===== config.mk =====
export PLATFORM = ihp-sg13g2
export DESIGN_NAME = pipe_hilo_mdu_flat
export DESIGN_NICKNAME = d
export VERILOG_FILES = /design/src/rtl/pipe_hilo_mdu_if.sv /design/src/rtl/pipe_hilo_mdu.sv /design/src/flat_wrapper.sv
export SDC_FILE = /design/constraint.sdc
export NUM_CORES = 1
export LEC_CHECK = 0
export BUFFER_PORTS_ARGS = -buffer_cell sg13g2_buf_2
export CAP_MARGIN = 15
export CORE_ASPECT_RATIO = 0.75
export CORE_UTILIZATION = 57
export DETAILED_ROUTE_END_ITERATION = 12
export GPL_TIMING_DRIVEN = 0
export PLACE_DENSITY = 0.77
export SLEW_MARGIN = 10
export SYNTH_ARGS = -nofsm -noshare
export SYNTH_HDL_FRONTEND = slang
export SYNTH_SLANG_ARGS = --single-unit

===== constraint.sdc =====
create_clock -name clk -period 3.48 [get_ports clk]
set_input_delay 0.174 -clock clk [delete_from_list [all_inputs] [get_ports clk]]
set_output_delay 0.174 -clock clk [all_outputs]
set_load 0.02 [all_outputs]

===== src/rtl/pipe_hilo_mdu_if.sv =====
`default_nettype none
// ============================================================================
// Module      : pipe_hilo_mdu_if
// Description : Bundles the EX-stage issue bus, the WB-stage HI/LO read
//               selects and the MDU status/read-back signals. These are the
//               signals exchanged between the pipeline and pipe_hilo_mdu.
//   Signals   : estart  - issue strobe from EX (one cycle per instruction)
//               eop     - operation code (mult/multu/div/divu/mthi/mtlo)
//               ea, eb  - rs / rt operands
//               wmfhi   - WB-stage mfhi select
//               wmflo   - WB-stage mflo select
//               hilo_rd - HI/LO read data to the writeback mux
//               busy    - engine running (hazard unit stalls on it)
//               done    - one-cycle pulse when HI/LO take a mult/div result
//   Modports  : master - pipeline side; slave - MDU side
// Revision    : 1.0 - initial release
// ============================================================================
interface pipe_hilo_mdu_if #(
  parameter int WIDTH = 32
);
  logic             estart;
  logic [2:0]       eop;
  logic [WIDTH-1:0] ea;
  logic [WIDTH-1:0] eb;
  logic             wmfhi;
  logic             wmflo;
  logic [WIDTH-1:0] hilo_rd;
  logic             busy;
  logic             done;

  modport master (
    output estart, eop, ea, eb, wmfhi, wmflo,
    input  hilo_rd, busy, done
  );

  modport slave (
    input  estart, eop, ea, eb, wmfhi, wmflo,
    output hilo_rd, busy, done
  );
endinterface
`default_nettype wire


===== src/rtl/pipe_hilo_mdu.sv =====
`default_nettype none
// ============================================================================
// Module      : pipe_hilo_mdu
// Description : HI/LO register unit with an iterative multiply/divide engine
//               for the pipelined MIPS CPU. Multiplication is shift-add and
//               division is restoring, both on operand magnitudes and one
//               bit per cycle; the sign is applied in a final FIX cycle.
//   Ports     : clk  - clock, all state changes on the rising edge
//               clrn - asynchronous, active-high reset
//               bus  - pipe_hilo_mdu_if.slave (issue, read selects,
//                      hilo_rd / busy / done)
//   Option    : define HILO_BYPASS_EN to forward the value being written to
//               HI/LO on the current edge straight to hilo_rd.
// Revision    : 1.0 - initial release
// ============================================================================
module pipe_hilo_mdu #(
  parameter int WIDTH = 32
) (
  input  wire logic       clk,
  input  wire logic       clrn,
  pipe_hilo_mdu_if.slave  bus
);

  localparam int CNT_W = (WIDTH > 1) ? $clog2(WIDTH) : 1;
  localparam logic [CNT_W-1:0] CNT_LAST = CNT_W'(WIDTH - 1);

  localparam logic [2:0] OP_MULT  = 3'b000;
  localparam logic [2:0] OP_MULTU = 3'b001;
  localparam logic [2:0] OP_DIV   = 3'b010;
  localparam logic [2:0] OP_DIVU  = 3'b011;
  localparam logic [2:0] OP_MTHI  = 3'b100;
  localparam logic [2:0] OP_MTLO  = 3'b101;

  typedef enum logic [1:0] {
    ST_IDLE = 2'd0,
    ST_MUL  = 2'd1,
    ST_DIV  = 2'd2,
    ST_FIX  = 2'd3
  } state_t;

  // --------------------------------------------------------------------------
  // State
  // --------------------------------------------------------------------------
  state_t             state_q,  state_d;
  logic [CNT_W-1:0]   count_q,  count_d;
  logic [WIDTH-1:0]   hi_q,     hi_d;
  logic [WIDTH-1:0]   lo_q,     lo_d;
  // MUL: {partial product high, multiplier shifting out / product low}
  // DIV: {partial remainder, dividend shifting out / quotient shifting in}
  logic [2*WIDTH-1:0] acc_q,    acc_d;
  // MUL: |multiplicand|   DIV: |divisor|
  logic [WIDTH-1:0]   opb_q,    opb_d;
  logic               is_div_q, is_div_d;
  logic               sq_q,     sq_d;
  logic               sr_q,     sr_d;
  logic               dz_q,     dz_d;
  logic [WIDTH-1:0]   araw_q,   araw_d;

  // --------------------------------------------------------------------------
  // Issue decode and operand magnitudes
  // --------------------------------------------------------------------------
  logic             w_issue;
  logic             w_op_mul;
  logic             w_op_div;
  logic             w_op_signed;
  logic             w_sa;
  logic             w_sb;
  logic [WIDTH-1:0] w_amag;
  logic [WIDTH-1:0] w_bmag;

  assign w_issue     = (state_q == ST_IDLE) && bus.estart;
  assign w_op_mul    = (bus.eop == OP_MULT) || (bus.eop == OP_MULTU);
  assign w_op_div    = (bus.eop == OP_DIV)  || (bus.eop == OP_DIVU);
  assign w_op_signed = (bus.eop == OP_MULT) || (bus.eop == OP_DIV);
  assign w_sa        = w_op_signed && bus.ea[WIDTH-1];
  assign w_sb        = w_op_signed && bus.eb[WIDTH-1];
  assign w_amag      = w_sa ? (~bus.ea + 1'b1) : bus.ea;
  assign w_bmag      = w_sb ? (~bus.eb + 1'b1) : bus.eb;

  // --------------------------------------------------------------------------
  // Iteration datapaths
  // --------------------------------------------------------------------------
  logic [WIDTH:0]   w_mul_sum;
  logic [WIDTH:0]   w_trial;
  logic [WIDTH:0]   w_diff;
  logic             w_ge;
  logic [WIDTH-1:0] w_rem_next;

  // Add the multiplicand when the current multiplier bit is set; the carry
  // out lands in the top bit after the right shift.
  assign w_mul_sum  = {1'b0, acc_q[2*WIDTH-1:WIDTH]}
                    + (acc_q[0] ? {1'b0, opb_q} : {(WIDTH+1){1'b0}});

  // Shift the next dividend bit into the partial remainder and try the
  // subtraction; the remainder is always below the divisor so it fits WIDTH.
  assign w_trial    = {acc_q[2*WIDTH-1:WIDTH], acc_q[WIDTH-1]};
  assign w_diff     = w_trial - {1'b0, opb_q};
  assign w_ge       = (w_trial >= {1'b0, opb_q});
  assign w_rem_next = w_ge ? w_diff[WIDTH-1:0] : w_trial[WIDTH-1:0];

  // --------------------------------------------------------------------------
  // Sign fix-up of the finished result
  // --------------------------------------------------------------------------
  logic [2*WIDTH-1:0] w_prod;
  logic [WIDTH-1:0]   w_quo;
  logic [WIDTH-1:0]   w_rem;
  logic [WIDTH-1:0]   w_fix_hi;
  logic [WIDTH-1:0]   w_fix_lo;

  assign w_prod = sq_q ? (~acc_q + 1'b1) : acc_q;
  assign w_quo  = sq_q ? (~acc_q[WIDTH-1:0] + 1'b1) : acc_q[WIDTH-1:0];
  assign w_rem  = sr_q ? (~acc_q[2*WIDTH-1:WIDTH] + 1'b1)
                       : acc_q[2*WIDTH-1:WIDTH];

  always_comb begin
    w_fix_hi = w_prod[2*WIDTH-1:WIDTH];
    w_fix_lo = w_prod[WIDTH-1:0];
    if (is_div_q) begin
      if (dz_q) begin
        // Divide by zero: quotient saturates, remainder is the raw dividend.
        w_fix_hi = araw_q;
        w_fix_lo = {WIDTH{1'b1}};
      end else begin
        w_fix_hi = w_rem;
        w_fix_lo = w_quo;
      end
    end
  end

  // --------------------------------------------------------------------------
  // Next-state logic
  // --------------------------------------------------------------------------
  always_comb begin
    state_d  = state_q;
    count_d  = count_q;
    hi_d     = hi_q;
    lo_d     = lo_q;
    acc_d    = acc_q;
    opb_d    = opb_q;
    is_div_d = is_div_q;
    sq_d     = sq_q;
    sr_d     = sr_q;
    dz_d     = dz_q;
    araw_d   = araw_q;

    case (state_q)
      ST_IDLE: begin
        if (w_issue) begin
          if (bus.eop == OP_MTHI) begin
            hi_d = bus.ea;
          end else if (bus.eop == OP_MTLO) begin
            lo_d = bus.ea;
          end else if (w_op_mul || w_op_div) begin
            count_d  = '0;
            is_div_d = w_op_div;
            sq_d     = w_sa ^ w_sb;
            sr_d     = w_sa;
            dz_d     = w_op_div && (bus.eb == '0);
            araw_d   = bus.ea;
            if (w_op_mul) begin
              acc_d   = {{WIDTH{1'b0}}, w_bmag};
              opb_d   = w_amag;
              state_d = ST_MUL;
            end else begin
              acc_d   = {{WIDTH{1'b0}}, w_amag};
              opb_d   = w_bmag;
              state_d = ST_DIV;
            end
          end
        end
      end

      ST_MUL: begin
        acc_d   = {w_mul_sum, acc_q[WIDTH-1:1]};
        count_d = count_q + CNT_W'(1);
        if (count_q == CNT_LAST) begin
          state_d = ST_FIX;
        end
      end

      ST_DIV: begin
        acc_d   = {w_rem_next, acc_q[WIDTH-2:0], w_ge};
        count_d = count_q + CNT_W'(1);
        if (count_q == CNT_LAST) begin
          state_d = ST_FIX;
        end
      end

      ST_FIX: begin
        hi_d    = w_fix_hi;
        lo_d    = w_fix_lo;
        count_d = '0;
        state_d = ST_IDLE;
      end

      default: begin
        state_d = ST_IDLE;
      end
    endcase
  end

  // --------------------------------------------------------------------------
  // State register
  // --------------------------------------------------------------------------
  always_ff @(posedge clk or posedge clrn) begin
    if (clrn) begin
      state_q  <= ST_IDLE;
      count_q  <= '0;
      hi_q     <= '0;
      lo_q     <= '0;
      acc_q    <= '0;
      opb_q    <= '0;
      is_div_q <= 1'b0;
      sq_q     <= 1'b0;
      sr_q     <= 1'b0;
      dz_q     <= 1'b0;
      araw_q   <= '0;
    end else begin
      state_q  <= state_d;
      count_q  <= count_d;
      hi_q     <= hi_d;
      lo_q     <= lo_d;
      acc_q    <= acc_d;
      opb_q    <= opb_d;
      is_div_q <= is_div_d;
      sq_q     <= sq_d;
      sr_q     <= sr_d;
      dz_q     <= dz_d;
      araw_q   <= araw_d;
    end
  end

  // --------------------------------------------------------------------------
  // Status and read-back
  // --------------------------------------------------------------------------
  assign bus.busy = (state_q != ST_IDLE);
  assign bus.done = (state_q == ST_FIX);

  logic [WIDTH-1:0] w_hi_view;
  logic [WIDTH-1:0] w_lo_view;

`ifdef HILO_BYPASS_EN
  // Forward whatever HI/LO will take on the coming edge.
  logic w_wr_mthi;
  logic w_wr_mtlo;
  assign w_wr_mthi = w_issue && (bus.eop == OP_MTHI);
  assign w_wr_mtlo = w_issue && (bus.eop == OP_MTLO);
  assign w_hi_view = w_wr_mthi ? bus.ea
                   : (state_q == ST_FIX) ? w_fix_hi : hi_q;
  assign w_lo_view = w_wr_mtlo ? bus.ea
                   : (state_q == ST_FIX) ? w_fix_lo : lo_q;
`else
  assign w_hi_view = hi_q;
  assign w_lo_view = lo_q;
`endif

  // mfhi wins when both selects are set.
  assign bus.hilo_rd = bus.wmfhi ? w_hi_view
                     : bus.wmflo ? w_lo_view
                     : {WIDTH{1'b0}};

endmodule
`default_nettype wire


===== src/flat_wrapper.sv =====
// flat-port wrapper written by rule: the top's interface ports become plain ports
module pipe_hilo_mdu_flat 
#(
  parameter int WIDTH = 32
)
  (clk, clrn, bus_estart, bus_eop, bus_ea, bus_eb, bus_wmfhi, bus_wmflo, bus_hilo_rd, bus_busy, bus_done);
  pipe_hilo_mdu_if #(.WIDTH(WIDTH)) bus_i ();
  input  wire logic clk;
  input  wire logic clrn;
  input wire logic [$bits(bus_i.estart)-1:0] bus_estart;
  input wire logic [$bits(bus_i.eop)-1:0] bus_eop;
  input wire logic [$bits(bus_i.ea)-1:0] bus_ea;
  input wire logic [$bits(bus_i.eb)-1:0] bus_eb;
  input wire logic [$bits(bus_i.wmfhi)-1:0] bus_wmfhi;
  input wire logic [$bits(bus_i.wmflo)-1:0] bus_wmflo;
  output wire logic [$bits(bus_i.hilo_rd)-1:0] bus_hilo_rd;
  output wire logic [$bits(bus_i.busy)-1:0] bus_busy;
  output wire logic [$bits(bus_i.done)-1:0] bus_done;
  assign bus_i.estart = bus_estart;
  assign bus_i.eop = bus_eop;
  assign bus_i.ea = bus_ea;
  assign bus_i.eb = bus_eb;
  assign bus_i.wmfhi = bus_wmfhi;
  assign bus_i.wmflo = bus_wmflo;
  assign bus_hilo_rd = bus_i.hilo_rd;
  assign bus_busy = bus_i.busy;
  assign bus_done = bus_i.done;
  pipe_hilo_mdu #(.WIDTH(WIDTH)) u_core (.clk(clk), .clrn(clrn), .bus(bus_i));
endmodule

Word-level counts from Yosys, hierarchy flattened:

Cells that the tools add are included.

* bits in registers: 203
* input bits: 72
* word-level logic and storage cells: 104

* add/subtract/negate cells: 8
* magnitude comparators: 1
* eq/ne operators: 16
* muxes and demuxes: 39
* bitwise operators: 8
* reduce and logical (&&, ||, !) cells: 21

Operators with widths (count)
* $mux 32: 19
* $mux 64: 5
* $pmux 64 s3: 1
* $add 32x1->32 const B: 4
* $not 32->32: 4
* $pmux 32 s2: 2
* $add 64x1->64 const B: 1
* $not 64->64: 1
* $add 32x32->33: 1
* $ge 33x32->1: 1
* $logic_not 32->1: 1
* $sub 32x32->32: 1
* $mux 5: 4
* $pmux 5 s3: 1
* $reduce_and 5->1: 3
* $mux 2: 6
* $ne 2x2->1 const B: 5
* $reduce_and 4->1: 2
* $eq 3x2->1 const B: 2
* $eq 3x3->1 const B: 2
* $pmux 2 s3: 1
* $add 5x1->5 const B: 1
* $eq 5x5->1 const B: 1
* $eq 2x2->1 const B: 2
* 13 further kinds: 22

Logic depth before layout (Yosys ltp):

* depth after elaboration: 10
* depth in mapped cells: 23
* gate-level depth less buffers: 14

Least setup slack after synthesis:

No wires, ideal clock.

* path type: reg-to-reg
* start point: register u_core.acc_q[0]
* end point: register u_core.hi_q[27]
* setup time: 0.124 ns
* arrival: 2.422 ns
* data required time: 3.356 ns
* slack: 0.934 ns
* stages on the path, launching flop included: 21
* buffers on the path: 6
* period minus slack after synthesis: 2.546 ns
* path through: dfrbpq_1 > buf_16 > or4_1 > buf_4 > nor4_2 > nand4_1 > nor4_2 > nand3b_1 > nand3b_1 > buf_4 > or3_1 > buf_4 > nor3_2 > and2_1 > buf_8 > nor2_2 > buf_4 > a21o_1 > a22oi_1 > o21ai_1 > a21oi_2

* word-level cells in the longest chain between the ends: 5

RTL lines
* start, declared: RTL line pipe_hilo_mdu.sv:50 `logic [2*WIDTH-1:0] acc_q, acc_d;`
* start signal, assigned: RTL line pipe_hilo_mdu.sv:211 `acc_q <= '0;`
* start signal, assigned: RTL line pipe_hilo_mdu.sv:223 `acc_q <= acc_d;`
* $not 64->64: RTL line pipe_hilo_mdu.sv:110 `assign w_prod = sq_q ? (~acc_q + 1'b1) : acc_q;`
* $add 64x1->64: RTL line pipe_hilo_mdu.sv:110
* $mux 64: RTL line pipe_hilo_mdu.sv:110
* $mux 32: RTL line pipe_hilo_mdu.sv:118 `if (is_div_q) begin`
* $pmux 32 s2: RTL line pipe_hilo_mdu.sv:146 `case (state_q)`
* end signal, assigned: RTL line pipe_hilo_mdu.sv:221 `hi_q <= hi_d;`
* end, declared: RTL line pipe_hilo_mdu.sv:46 `logic [WIDTH-1:0] hi_q, hi_d;`

No other way between the ends.
A chain may end at the register's enable or synchronous reset.

Worst setup path in the final report:

* start point: register u_core.acc_q[0]
* end point: register u_core.hi_q[5]

Same word-level chain as after synthesis.

==> results.env <==
USE_METAL4_PCT=2.21
LEAST_MARGIN_PIN_SLEW_NS=0.406
LARGEST_NET_DEGREE_AT_THE_START_OF_GLOBAL_ROUTING=9
ANT_NETS=0
GP_ROUTABILITY_CONGESTION=0.610
TIMING.CRITICAL_PATH.FANOUT_MAX=8
MUXSHAREOFSYNTHAREA_PCT=3.61
TRITONCTS_NUM_SINKS=203
CTS-ROOT-TO-SINK-BUFFERS=3
CTSHTREEMAXLEVEL=2
DRT_FIRST_PASS_ITERS=5
DRIVE_ABOVE_1_SHARE_PCT=6.43
PLACEDINSTANCEAREA_SQ_UM=35900
FLOORPLAN.DIE_AREA_SQ_UM=77500
IOS=106
HOLD_VIOLATIONS=0
CAP_VIOL_MAX_COUNT=0
PATH_CLASS='reg -> reg'
FANOUT_VIOLATIONS=0
AVGSYNTHCELLAREA_SQ_UM=12.5
DRT-WIRELENGTH-PER-CELL_UM=37.0
NETLIST_AREA_BEFORE_PLACEMENT_SQ_UM=33700
HOLD_PATH.CLASS='in -> reg'
FIN_CRIT_PERIOD_NS=3.35
PLACE_HPWL_UM=92300
NETLIST_INSTANCES=2685
MAXCLOCKFREQUENCY_MHz=299
CELLPOWERDENSITY_nW_PER_UM2=446
MAPPEDNETLISTNETS=2757
HOLD-WORST-SLACK_NS=0.175
POST_SYNTH_AND_OR_NAND_NOR_AREA_FRACTION_PCT=25.0
SYNTH.LIB_CELLS_USED.DISTINCT=35
DR_TOTAL_VIAS=22200
FINALSETUPVIOLATIONS=0
DOMINANT_COMBINATIONAL_CELL_FAMILY_BY_AREA_AFTER_SYNTHESIS='simple AND/OR/NAND/NOR gates'
CP.ARRIVAL_NS=3.46
SYNTH-SEQ-AREA-SHARE_PCT=29.5
LEAKAGE_nW=1500
FLOORPLAN.INITIALDENSITY_PCT=57.8
LAYOUT.NETS=3086
DRT-INITIAL-DRC-COUNT=2403
TIMING.SETUP.TNS_NS=0
FINAL_MIN_PERIOD_OVER_CLOCK_PERIOD_PCT=96.2
LAYOUT_COMMONEST_CELL='sg13g2_buf_1'
DRT-TOTAL-WL_UM=112000
OVERALL_ROUTING_RESOURCE_USAGE_PCT=18.2
CRITICAL_PATH.ENDPOINT_TYPE='flop'
SLEW_VIOLATIONS=0
WORST_SETUP_HOLD_PATH_CLK_SLEW_NS=0.03
SYN2LAYOUT_AREA_GROWTH_PCT=11.5
COUNT_OF_CELLS_ALONG_THE_WORST_REGISTER_TO_REGISTER_PATH=22
NUMBER_OF_GLOBAL_ROUTE_VIAS_BEFORE_REPAIR=20600
LAYOUT.CELLS.MOST_COMMON_LIST='sg13g2_buf_1, sg13g2_o21ai_1, sg13g2_nand2_1, sg13g2_dfrbpq_1, sg13g2_nor2_1'
GRT_UTIL_METAL2_PCT=35.7
CLKLATENCYLATEPIN_NS=0.26
FINALCLOCKSKEW_NS=0.0105
YOSYS.AREA_SHARE.XOR_XNOR_PCT=8.88
VDD_IR_DROP_MAX_uV=9630
TIMING.CRITICAL_PATH.FROM_TYPE='flop'
RELSLEWSLACK_PCT=83.8
STDCELL_AREA_SQ_UM=37500
GRT_FIRST_PASS_WIRELENGTH_UM=161000
GRT-OVFL-TOTAL=0
CP_DATA_REQUIRED_TIME_NS=3.59
LAYOUT_SETUP_WS_NS=0.132
MIN_DELAY_PATH_DEPTH=2
FLOORPLAN.DIE.HEIGHT_UM=245
SYNTH_SEQ_CELLS=203
FLOORPLAN.CORE_AREA_SQ_UM=58300
DRC=0
CLK_ROOT_BUFFER_CELL='sg13g2_buf_16'
CORE.ROWCOUNT=55
SYNTH_COMPOUND_GATE_AREA_SHARE_PCT=22.7
CTS-BUFFERS-INSERTED=31
NUM_ANTENNA_CELLS=0
RUN_STATUS='complete, no violations'
FLOORPLAN.DIE.WIDTH_UM=316
ANTENNA_VIOLATIONS_BEFORE_REPAIR=0
P_TOTAL_mW=16.8
CTS_TREE='done'
TAP_CELLS=0
ROUTE.DETAILED.VIAS_PER_INST=7.36
YOSYSWARNINGS=1
GLOBAL_ROUTING_USAGE_ON_METAL3_PCT=33.6
DETAILEDPLACE.WORSTSLACK_NS=-0.498
TOP_USAGE_LAYER='Metal2'
IO_BUFFERS=73
## layer usage
| layer | routed length, um | up-vias |
|---|---|---|
| Metal1 | - | 9936 |
| Metal2 | 40900 | 10100 |
| Metal3 | 54900 | 1892 |
| Metal4 | 12200 | 241 |
| Metal5 | 3670 | - |
## through the flow
step | util [%] | cells
after global routing | 64.4 | 3015
final | 64.4 | 3015
after detailed placement | 61.6 | 2975
after floorplan | - | 2685
after CTS | 64.4 | 3013
after global placement | 58.9 | 2758
## critical path: stages, from the launching register on
cell and delay (ns):
sg13g2_dfrbpq_1 0.20, sg13g2_buf_16 0.09, sg13g2_or4_1 0.20, sg13g2_buf_4 0.09
sg13g2_nor4_2 0.22, sg13g2_nand4_1 0.20, sg13g2_buf_4 0.12, sg13g2_nor4_2 0.18
sg13g2_nand3b_1 0.15, sg13g2_buf_4 0.11, sg13g2_nand3b_1 0.11, sg13g2_buf_4 0.10
sg13g2_or3_1 0.14, sg13g2_buf_4 0.09, sg13g2_nor3_2 0.17, sg13g2_nand2_2 0.09
sg13g2_buf_4 0.12, sg13g2_buf_8 0.09, sg13g2_buf_1 0.18, sg13g2_o21ai_1 0.16
sg13g2_xnor2_1 0.11, sg13g2_o21ai_1 0.11, sg13g2_o21ai_1 0.14
## cell type report
type | instances | area (sq um)
Inverter | 138 | 753
Clock buffer | 34 | 1540
Buffer | 341 | 2710
Sequential cell | 203 | 9940
Fill cell | 3092 | 20700
Multi-Input combinational cell | 2003 | 20300
Timing Repair Buffer | 296 | 2330
## what timing repair did
item | CTS | global route
setup endpoints to repair | 22 | 34
pin swaps | 4 | 6
gates cloned | 0 | 0
hold buffers | 0 | 0
gates resized for setup | 8 | 6
setup buffers | 4 | 2
## report_power, final
part | switching, mW | internal (mW)
Sequential | 0.340 | 4.75
Clock | 0.814 | 1.42
Combinational | 5.93 | 3.49
Total | 7.09 | 9.66
## registers in the layout (all words and copies together) (netlist names)
signal	cells
u_core.count_q	5
u_core.is_div_q	1
u_core.araw_q	32
u_core.sr_q	1
u_core.opb_q	32
u_core.hi_q	32
u_core.state_q	2
u_core.dz_q	1
u_core.lo_q	32
u_core.sq_q	1
u_core.acc_q	64
## synth_stat cells (all sizes together)
cell type,instances,area (sq um)
xnor2,154,2240
or3,11,140
a221oi,60,871
and2,60,544
nand3b,12,152
nor4,47,631
buf,341,2710
xor2,52,755
nor2,181,1330
mux2,67,1220
a21oi,178,1640
or4,10,145
dfrbpq,203,9940
or2,47,426
nand2b,80,726
a21o,36,457
a22oi,137,1490
nor2b,50,454
nand4,18,196
nor3,72,689
and3,12,152
nand3,67,608
nand2,296,2160
o21ai,352,3190
inv,138,751
and4,4,58.1
## worst paths after layout
kind                                             startpoint                            end  slack, ns
worst max register to register  u_core.acc_q[0]$_DFFE_PP0P_     u_core.hi_q[5]$_DFFE_PP0P_       0.13
worst min register to register  u_core.hi_q[30]$_DFFE_PP0P_    u_core.hi_q[30]$_DFFE_PP0P_       0.28
max in group asynchronous                              clrn     u_core.hi_q[4]$_DFFE_PP0P_       2.21
min in group asynchronous                              clrn  u_core.state_q[1]$_DFFE_PP0P_       0.37
worst min-delay path                              bus_ea[1]   u_core.araw_q[1]$_DFFE_PP0P_       0.18
worst max-delay path            u_core.acc_q[0]$_DFFE_PP0P_     u_core.hi_q[5]$_DFFE_PP0P_       0.13
## logic make-up (layout without fill, tap and decap cells)
| family | count (synthesis) | in the layout |
|---|---|---|
| xor gates and xnor gates | 206 | 206 |
| AOI/OAI and AO/OA | 763 | 763 |
| muxes | 67 | 67 |
| buffers and inverters | 479 | 809 |
| DFF | 203 | 203 |
| and+or+nand+nor | 967 | 967 |
Power figures use the tool's default switching activity.
